**src/rtl/key_loader_pkg.sv**
```systemverilog
// Shared lock package: key loader state encoding and default sizing constants.
package key_loader_pkg;

  localparam int KEY_W_DEF    = 8;
  localparam int MAX_FAIL_DEF = 3;

  typedef enum logic [2:0] {
    ST_IDLE,
    ST_SHIFT,
    ST_CHECK,
    ST_LOCKED,
    ST_LOCKOUT
  } state_e;

endpackage

```
**src/rtl/key_loader_parity_acc.sv**
```systemverilog
// Running even-parity accumulator: XOR of every bit enabled since the last clear.
module parity_acc (
  input  logic clk,
  input  logic rst,
  input  logic clr,
  input  logic en,
  input  logic bit_in,
  output logic parity
);

  always_ff @(posedge clk or posedge rst) begin
    if (rst)         parity <= 1'b0;
    else if (clr)    parity <= 1'b0;
    else if (en)     parity <= parity ^ bit_in;
  end

endmodule

```
**src/rtl/key_loader.sv**
```systemverilog
// Serial key loader: shifts KEY_W key bits plus an even-parity bit, verifies them,
// and presents the verified key to the locked FSM; repeated failures lock out.
//
// Handshake: a serial bit transfers on a rising edge where ser_valid and ser_ready
// are both 1; ser_ready is 1 only in SHIFT, and ser_valid may drop for any number
// of cycles without losing data.
module key_loader
  import key_loader_pkg::*;
#(
  parameter int KEY_W    = KEY_W_DEF,
  parameter int MAX_FAIL = MAX_FAIL_DEF
) (
  input  logic             clk,
  input  logic             rst,
  input  logic             load_req,
  input  logic             ser_data,
  input  logic             ser_valid,
  output logic             ser_ready,
  output logic [KEY_W-1:0] key_out,
  output logic             key_valid,
  output logic             load_err,
  output logic             lockout,
  output logic             busy,
  output state_e           dbg_state
);

  localparam int CNT_W  = $clog2(KEY_W + 2);
  localparam int FAIL_W = $clog2(MAX_FAIL + 1);

  state_e             state;
  logic [CNT_W-1:0]   bit_cnt;
  logic [FAIL_W-1:0]  fail_cnt;
  logic [KEY_W-1:0]   shadow;
  logic [1:0]         rst_sync;
  logic               rst_i;
  logic               xfer;
  logic               start;
  logic               parity;

  // Assert asynchronously, release two clock edges after rst falls.
  always_ff @(posedge clk or posedge rst) begin
    if (rst) rst_sync <= 2'b11;
    else     rst_sync <= {rst_sync[0], 1'b0};
  end
  assign rst_i = rst_sync[1];

  assign xfer      = ser_valid & ser_ready;
  assign start     = load_req & ((state == ST_IDLE) | (state == ST_LOCKED));
  assign dbg_state = state;

  parity_acc u_parity (
    .clk    (clk),
    .rst    (rst_i),
    .clr    (start),
    .en     (xfer),
    .bit_in (ser_data),
    .parity (parity)
  );

  always_ff @(posedge clk or posedge rst_i) begin
    if (rst_i) begin
      state     <= ST_IDLE;
      bit_cnt   <= '0;
      fail_cnt  <= '0;
      shadow    <= '0;
      key_out   <= '0;
      key_valid <= 1'b0;
      load_err  <= 1'b0;
      lockout   <= 1'b0;
      busy      <= 1'b0;
      ser_ready <= 1'b0;
    end else begin
      case (state)
        ST_IDLE, ST_LOCKED: begin
          if (load_req) begin
            state     <= ST_SHIFT;
            bit_cnt   <= '0;
            shadow    <= '0;
            load_err  <= 1'b0;
            key_valid <= 1'b0;
            busy      <= 1'b1;
            ser_ready <= 1'b1;
          end
        end
        ST_SHIFT: begin
          if (xfer) begin
            bit_cnt <= bit_cnt + 1'b1;
            // The transfer after the last key bit is the parity bit.
            if (bit_cnt == CNT_W'(KEY_W)) begin
              state     <= ST_CHECK;
              ser_ready <= 1'b0;
            end else begin
              shadow <= {ser_data, shadow[KEY_W-1:1]};
            end
          end
        end
        ST_CHECK: begin
          busy <= 1'b0;
          if (!parity) begin
            state     <= ST_LOCKED;
            key_out   <= shadow;
            key_valid <= 1'b1;
            fail_cnt  <= '0;
          end else begin
            key_out  <= '0;
            load_err <= 1'b1;
            if (fail_cnt >= FAIL_W'(MAX_FAIL - 1)) begin
              state    <= ST_LOCKOUT;
              lockout  <= 1'b1;
              fail_cnt <= FAIL_W'(MAX_FAIL);
            end else begin
              state    <= ST_IDLE;
              fail_cnt <= fail_cnt + 1'b1;
            end
          end
        end
        ST_LOCKOUT: begin
          key_out   <= '0;
          key_valid <= 1'b0;
          lockout   <= 1'b1;
          busy      <= 1'b0;
          ser_ready <= 1'b0;
        end
        default: state <= ST_IDLE;
      endcase
    end
  end

endmodule

```
**config.mk**
```make
export PLATFORM = ihp-sg13g2
export DESIGN_NAME = key_loader
export DESIGN_NICKNAME = d
export VERILOG_FILES = /design/src/rtl/key_loader_pkg.sv /design/src/rtl/key_loader_parity_acc.sv /design/src/rtl/key_loader.sv
export SDC_FILE = /design/constraint.sdc
export NUM_CORES = 1
export LEC_CHECK = 0
export BUFFER_PORTS_ARGS = -buffer_cell sg13g2_buf_2
export CORE_ASPECT_RATIO = 0.7
export CORE_UTILIZATION = 40
export CTS_BUF_LIST = sg13g2_buf_4 sg13g2_buf_8
export DETAILED_ROUTE_END_ITERATION = 10
export GPL_ROUTABILITY_DRIVEN = 0
export GPL_TIMING_DRIVEN = 0
export PLACE_DENSITY = 0.63
export SLEW_MARGIN = 40
export SYNTH_ARGS = -nofsm -noshare
export SYNTH_HDL_FRONTEND = slang
export SYNTH_SLANG_ARGS = --single-unit
```
**constraint.sdc**
```tcl
create_clock -name clk -period 1.1 [get_ports clk]
set_clock_uncertainty 0.05 [all_clocks]
set_input_delay 0.055 -clock clk [delete_from_list [all_inputs] [get_ports clk]]
set_output_delay 0.055 -clock clk [all_outputs]
set_load 0.02 [all_outputs]
```
* Word-level counts from Yosys, hierarchy flattened
Index checks and enable logic that the tools add are counted.
** Operators by class
- Add/sub/neg operators :: 2
- Magnitude comparators :: 1
- Equal/unequal tests :: 12
- Mux-type cells :: 32
- Bitwise operators :: 5
- Reductions and logical operators :: 18
** Operators by type and width (count)
- $mux 8 :: 4
- $pmux 8 s2 :: 2
- $mux 3 :: 5
- $pmux 3 s4 :: 1
- $reduce_and 3->1 :: 4
- $reduce_and 4->1 :: 3
- $mux 1 :: 10
- $ne 2x2->1 const B :: 5
- $reduce_bool 2->1 :: 5
- $mux 4 :: 2
- $pmux 4 s2 :: 1
- $eq 3x2->1 const B :: 2
- $pmux 1 s2 :: 3
- $pmux 1 s3 :: 2
- $reduce_bool 3->1 :: 2
- $add 4x1->4 const B :: 1
- $eq 4x4->1 const B :: 1
- $mux 2 :: 2
- $ne 2x1->1 const B :: 2
- $reduce_or 2->1 :: 2
- $eq 3x1->1 const B :: 1
- $eq 3x3->1 const B :: 1
- $logic_not 3->1 :: 1
- $add 2x1->2 const B :: 1
- other kinds (6) :: 7
** Storage, ports and cells
- Flip-flop bits (word level) :: 33
- Input port bits :: 5
- Output and inout port bits :: 16

* Depth between registers and ports, before layout
Gate-level depths: netlist of run 1.
- Depth in word-level cells :: 4
- Mapped depth :: 6
- Depth with buffers taken out :: 4

* Hierarchy
From an unflattened synthesis of run 1, not the netlist that was laid out.
** Unflattened totals
- Cell total of the unflattened synthesis :: 176
- Area, all modules :: 2953.4 sq um
** Modules (own cells, without submodules)
- key_loader :: instances 1, cells an instance 170, area an instance 2853.6 sq um, seq. area each 1567.6 sq um
- parity_acc :: instances 1, cells an instance 6, area an instance 99.8 sq um, seq. area each 49.0 sq um

* Worst setup path after synthesis of run 1
OpenSTA, ideal clock, no wires.
- Path kind :: reg2reg
- Start point :: register state[0] (netlist: dbg_state[0])
- End point :: register shadow[0]
- Library setup time :: 130 ps
- Arrival time :: 912 ps
- Data required time :: 920 ps
- Path slack :: 8 ps
- Stages on the path, launching flop included :: 6
- Clock period less this slack :: 1092 ps
- Path through :: dfrbpq_1 > buf_8 > nor2b_2 > a221oi_1 > nor3_2 > o21ai_1
** On the way
- Word-level cells in the longest chain between the ends :: 4
- Elaborated cells on any way between the ends :: 10
- Classes of those cells :: eq/ne: 5; mux: 1; reduce/logical: 4
** RTL lines
- start, declared :: RTL line key_loader.sv:30 : state_e state;
- start signal, assigned :: RTL line key_loader.sv:62 : state <= ST_IDLE;
- start signal, assigned :: RTL line key_loader.sv:76 : state <= ST_SHIFT;
- start signal, assigned :: RTL line key_loader.sv:90 : state <= ST_CHECK;
- $eq 3x2->1 / $logic_not 3->1 (equally long branches) :: RTL line key_loader.sv:73 : case (state)
- $reduce_or 2->1 :: RTL line key_loader.sv:73
- $ne 2x2->1 (no line) / $reduce_bool 2->1 (equally long branches)
- $reduce_and 4->1 (no line)
- end signal, assigned :: RTL line key_loader.sv:93 : shadow <= {ser_data, shadow[KEY_W-1:1]};
- end, declared :: RTL line key_loader.sv:33 : logic [KEY_W-1:0] shadow;
Several ways; a longest one is shown, not always the timed one.
A chain may end at the register's enable or synchronous reset.

* Worst setup path after layout of run 1
- Start point :: register state[0] (netlist: dbg_state[0])
- End point :: register ser_ready
** On the way
- Word-level cells in the longest chain between the ends :: 4
- Elaborated cells on any way between the ends :: 11
- Classes of those cells :: eq/ne: 6; mux: 1; reduce/logical: 4
** RTL lines
- $eq 3x2->1 / $logic_not 3->1 (equally long branches) :: RTL line key_loader.sv:73
- $reduce_or 2->1 :: RTL line key_loader.sv:73
- $ne 2x2->1 (no line) / $reduce_bool 3->1 (equally long branches)
- $reduce_and 4->1 (no line)
- end signal, assigned :: RTL line key_loader.sv:71 : ser_ready <= 1'b0;
- end signal, assigned :: RTL line key_loader.sv:82 : ser_ready <= 1'b1;
- end signal, assigned :: RTL line key_loader.sv:91 : ser_ready <= 1'b0;
- end, declared :: RTL line key_loader.sv:18 : output logic ser_ready,
Several ways; a longest one is shown, not always the timed one.

==> impl_results.md, run 1 <==
- Largest family of logic cells by synthesized area: simple AND/OR/NAND/NOR gates
- Total gr overflow: 0
- Final Hold Vio Count: 0
- Total Power: ~3.6 mW
- Post-Route WL: a little over 6000 um
- Io pins: 21
- Sequential cell area fraction in the yosys report: 0.5644
- CTS clk-pin slew, worst paths: around 0.040 ns
- Ant diodes: 0
- Fin worst setup slack: roughly 0.01 ns
- FF+latch count, synth: 33
- Htree depth: 3
- Clock sink count: 33
- Xor/xnor share of the synthesized area: 0.005067
- Pin count of the biggest net entering global routing: 9
- Crit end category: register
- Post-synthesis simple-gate area fraction: 0.1907
- GRT Total Usage: 0.06244
- Fin crit share: 0.9911
- Final ANT Viol Nets: 0
- Core Area: around 6900 um2
- Final Critical Period: 1.090 ns
- Lkg Pwr: about 220 nW
- Length of the first detailed-routing pass in iterations: 4
- Row cnt: 18
- Syn. warnings: 1
- I/O Buffers: 20
- Die Wd: about 140 um
- Clock Path Buffers: 2
- Status: complete, no violations
- Pins over their fanout limit: 0
- Startpoint Class: register
- Mapped Cells: 173
- Relative slew margins: 0.8996
- Avg Vias per Cell: about 6.2
- Drc violations: 0
- Mux cell area share after synthesis: 0.006334
- Die ar.: approximately 14,000 um2
- Wirelength per Cell: approximately 26 um
- Crit path max fanout: 5
- Yosys cell types: 24
- DRT iter0 DRCs: 122
- Required time worst endpoint: between 1 and 1.5 ns
- Power per cell area: 987.5 nW/um2
- Mapped Nets: around 180
- Worst skew pair latency: approximately 0.22 ns
- Worst Path Arrival: roughly 1.1 ns
- Die height: 105.8 um
- RSZ-0062 raised after global routing: true
- Max Cap Violations: 0
- Worst slack, placed: -0.3308 ns
- Synth Cell Area: between 2000 and 3000 um2
- Via count: between 1,500 and 2,000
- Vias in the first global route: approximately 1,400
- CTS Buf Count: 9
- Fraction of layout cells with a size suffix above 1: 0.2593
- Compound-Gate Fraction of Synth Area: 0.1804
- Initial antenna violation count: 0
- CTS tree: done
- Most common cell after layout, fill and taps aside: o21ai_1
- Initial Util: 0.4177
- Tap Cells: 0
- Worst-Margin Slew: between 0.2 and 0.3 ns
- # setup viols final: 0
- Area Growth Syn to Fin: 26.85%
- Detailed Place HPWL: 4294 um
- Commonest cells after routing, fill and taps aside: 35 x o21ai_1, 31 x buf_2, 30 x dfrbpq_1
- Fmax: just over 900 MHz
- HP Class: in2reg
- Critical path class: reg2reg
- First-pass GRT wire length: between 9000 and 10,000 um
- Max VDD drop: around 11 mV
- Max-slew violation count: 0
- Root buf cell: buf_4
- Nets: 243
- Syn avg cell area: 16.56 um2
## worst paths after layout
path	from	depth (start not counted)	end	slack (ns)
max in group asynchronous	rst_sync[1]	3	shadow[3]	0.16
hold reg to reg	rst_sync[0]	0	rst_sync[1]	0.14
min in group asynchronous	rst_sync[1]	1	key_out[5]	0.35
setup / recovery	dbg_state[0]	7	ser_ready	0.01
hold / removal	ser_valid	4	ser_ready	0.12
setup reg to reg	dbg_state[0]	7	ser_ready	0.01
## metal layers
layer / share of wire / GRT usage / up-vias / routed length [um]
Metal1: - / - / 762 / -
Metal3: 0.42 / 0.09208 / 63 / 2603
Metal2: 0.53 / 0.1667 / 677 / 3324
Metal5: 0 / 0 / - / 0
Metal4: 0.048 / 0 / 0 / 300
## kinds of logic after synthesis
family                    count (synthesis)
other                                     1
muxes                                     1
xor gates and xnor gates                  1
and+or+nand+nor                          63
DFF                                      33
AOI/OAI and AO/OA                        53
buffers and inverters                    21
## cells in the mapped netlist
cell,number,share of area
nor3_1,2,0.0063
nand2_1,19,0.048
buf_2,1,0.0032
dfrbpq_1,33,0.56
mux2_1,1,0.0063
a21oi_1,4,0.013
nand3_1,9,0.029
a22oi_1,11,0.042
and3_1,4,0.018
xor2_1,1,0.0051
nor3_2,1,0.0057
buf_8,1,0.0082
nand2b_1,4,0.013
nor2b_2,1,0.0044
or2_1,3,0.0095
buf_1,5,0.013
inv_1,14,0.027
nor2b_1,5,0.016
nor2_1,10,0.025
a221oi_1,3,0.015
and2_1,4,0.013
nand4_1,1,0.0038
tiehi,1,0.0025
o21ai_1,35,0.11
## through the flow
stage / hold slack (ns) / TNS (ns) / area, um2 / utilization / cells
floorplan: 0.1038 / 0 / 2865 / - / 173
global route: 0.09630 / -0.3312 / 3634 / 0.5299 / 243
detailed placement: 0.1342 / -5.548 / 3141 / 0.4579 / 206
finish: 0.1190 / 0 / 3634 / 0.5299 / 243
global placement: 0.1380 / -1.480 / 3046 / 0.4442 / 193
CTS: 0.08843 / 0 / 3513 / 0.5122 / 234
## area by class of cell
| type | instances | area (um2) |
|---|---|---|
| Multi-Input combinational cell | 118 | 1125 |
| Timing Repair Buffer | 56 | 573.4 |
| Clock buffer | 9 | 130.6 |
| Clock inverter | 7 | 38.10 |
| Sequential cell | 33 | 1622 |
| Fill cell | 398 | 3224 |
| Tie cell | 1 | 7.258 |
| Buffer | 5 | 56.25 |
| Inverter | 14 | 81.65 |
## report_power, final
group	switching, mW	internal [mW]	total (mW)
registers	0.154	1.97	2.12
clock network	0.298	0.318	0.616
logic	0.453	0.394	0.848
total	0.905	2.68	3.59
## state kept, by name, indices dropped and copies added, names as in the netlist
| signal | count |
|---|---|
| key_valid | 1 |
| lockout | 1 |
| u_parity.parity | 1 |
| rst_sync | 2 |
| fail_cnt | 2 |
| bit_cnt | 4 |
| shadow | 8 |
| ser_ready | 1 |
| key_out | 8 |
| busy | 1 |
| load_err | 1 |
| dbg_state | 3 |
## critical path: stages, from the launching register on
cell and delay (ns):
dfrbpq_2 0.21, buf_8 0.08, buf_1 0.13, nand2b_2 0.14, buf_1 0.10, and2_1 0.12, a22oi_1 0.08, o21ai_1 0.05
## what timing repair did
action | CTS | global route
resized for setup | 24 | 12
pin swaps | 5 | 6
setup endpoints to repair | 29 | 34
cloned | 0 | 0
endpoints found under the hold margin | 3 | 0
hold buffers | 2 | 0
setup buffers | 12 | 9
No activity file was read; power rests on OpenSTA's default activity.
==> run 2, diff against run 1 <==
- PLACE_DENSITY: 0.63 -> 0.71
==> impl_results.md, run 2 (synthesized netlist as in run 1, its figures left out) <==
- Status: complete, no violations
- Most common cell after layout, fill and taps aside: o21ai_1
- Power per cell area: 998.7 nW/um2
- Startpoint Class: register
- RSZ-0062 raised after global routing: true
- Initial Util: 0.4177
- Die height: roughly 110 um
- Clock sink count: 33
- Drc violations: 0
- Die ar.: about 14,000 um2
- Pins over their fanout limit: 0
- Length of the first detailed-routing pass in iterations: 4
- P_int: about 2.7 mW
- Critical R2R Launch: dbg_state[0]
- Crit path max fanout: 6
- DRT iter0 DRCs: about 100
- GRT Total Usage: 0.05900
- Metal4 wire length: about 280 um
- WP buf/inv: 3
- Total gr overflow: 0
- Avg Vias per Cell: roughly 6.1
- Area Growth Syn to Fin: 24.38%
- Post-Route WL: roughly 5700 um
- Pin count of the biggest net entering global routing: 9
- Max-slew violation count: 0
- Detailed Place HPWL: between 3000 and 4000 um
- Sequential share of power: 0.594
- Ant diodes: 0
- Row cnt: 18
- Crit end category: register
- Worst Path Arrival: ~1.1 ns
- Crit-path cells: buf_8 -> nor2b_2 -> and3_1 -> buf_2 -> buf_2 -> nand3_1 -> o21ai_1
- Core Area: about 7000 um2
- Design area: 3563 um2
- Min Hold Slack: just over 0.07 ns
- Io pins: 21
- Critical hold path startpoint: load_req
- # setup viols final: 0
- Commonest cells after routing, fill and taps aside: 35 x o21ai_1, 31 x dfrbpq_1, 30 x buf_2
- Initial antenna violation count: 0
- Final Critical Period: between 1 and 1.5 ns
- Nets: 237
- Worst slack, placed: -0.3039 ns
- Final ANT Viol Nets: 0
- First-pass GRT wire length: about 9000 um
- CTS clk-pin slew, worst paths: about 0.04 ns
- Required time worst endpoint: ~1.2 ns
- Fraction of layout cells with a size suffix above 1: 0.2321
- Comb pwr share: 0.228
- Sw Pwr: slightly below 0.9 mW
- Setup TNS Final: 0 ns
- DR WL Metal3: around 2700 um
- Cell family with most CP delay: simple AND/OR/NAND/NOR gates
- Regs by FF count: key_out x8, shadow x8, bit_cnt x4
- Via count: between 1,000 and 1,500
- HP Class: in2reg
- Vias in the first global route: approximately 1,500
- CTS Buf Count: 9
- Max Cap Violations: 0
- Relative slew margins: 0.9074
- Max VDD drop: about 10 mV
- Lkg Pwr: approximately 230 nW
- I/O Buffers: 20
- Final Hold Vio Count: 0
- Placed inst area: 3141 um2
- CP startpoint: dbg_state[0]
- Tap Cells: 0
- Clock Path Buffers: 2
- Worst-Margin Slew: ~0.23 ns
- Slowest CP cell: dfrbpq_2
- Htree depth: 3
- Worst skew pair latency: 0.23 ns
- Finished Layout Cells: roughly 240
- Critical path class: reg2reg
- Fin worst setup slack: 0.02878 ns
- DRT Metal2 WL: roughly 2800 um
- Root buf cell: buf_4
- Placed insts: between 200 and 250
- Fin crit share: 0.9738
- Wirelength per Cell: roughly 24 um
- CTS tree: done
- Fmax: around 930 MHz
- Max incr delay on CP: ~0.21 ns
- Clock power frac: 0.178
- Die Wd: between 100 and 150 um
- Crit path top cell by count: buf_2
- Sw Share: 0.2480
run 2: changes by cell type in the layout (fill, tap and decap cells not counted), sizes merged:
cell  previous run  this run
buf             68        62
run 2: worst register-to-register path, delay by kind of cell (launching register included):
| family | cells | stage delay, ns |
|---|---|---|
| AOI/OAI and AO/OA | 1 | 0.06 |
| buffers and inverters | 3 | 0.26 |
| DFF | 1 | 0.21 |
| and+or+nand+nor | 3 | 0.36 |
run 2: power groups by stage:
| stage | registers, mW | logic (mW) | clock network, mW |
|---|---|---|---|
| detailed placement | 2.13 | 0.659 | 0 |
| CTS | 2.11 | 0.765 | 0.641 |
| finish | 2.11 | 0.812 | 0.632 |
| global placement | 2.13 | 0.602 | 0 |
| floorplan | 2.14 | 0.425 | 0 |
| global route | 2.14 | 0.907 | 0.706 |
run 2: cell type report:
| cell class | count | area, um2 |
|---|---|---|
| clock inverters | 7 | 38.10 |
| inverters | 14 | 78.02 |
| fillers | 388 | 3295 |
| flip-flops and latches | 33 | 1620 |
| clock buffers | 9 | 130.6 |
| tie cells | 1 | 7.258 |
| repair buffers | 49 | 513.5 |
| plain buffers | 6 | 63.50 |
| multi-input cells | 118 | 1112 |
run 2: final timing paths:
path	end	slack, ns	cells past startpoint
worst min register to register	rst_sync[1]	0.15	0
min in group asynchronous	rst_sync[0]	0.37	3
max in group asynchronous	key_out[2]	0.27	2
worst max register to register	shadow[5]	0.03	7
worst min-delay path	dbg_state[0]	0.07	3
worst max-delay path	shadow[5]	0.03	7
run 2: per-stage QoR:
stage               utilization  power (mW)
floorplan                     -       2.562
global placement         0.4442       2.736
detailed placement       0.4579       2.789
CTS                      0.5053       3.520
global route             0.5196       3.755
finish                   0.5196       3.559
run 2: repair_timing:
| item | CTS | global route |
|---|---|---|
| gates resized for setup | 16 | 13 |
| setup buffers | 8 | 6 |
| endpoints found under the hold margin | 3 | 0 |
| cloned | 0 | 0 |
| hold buffers | 2 | 0 |
| pin swaps | 6 | 9 |
| endpoints found under the setup margin | 26 | 28 |
run 2: metal layers:
metal   vias up  track usage  share of wire
Metal1      747            -              -
Metal2      634       0.1364           0.48
Metal3       53      0.09990           0.46
Metal4        2     0.004282          0.049
Metal5        -            0        0.00088
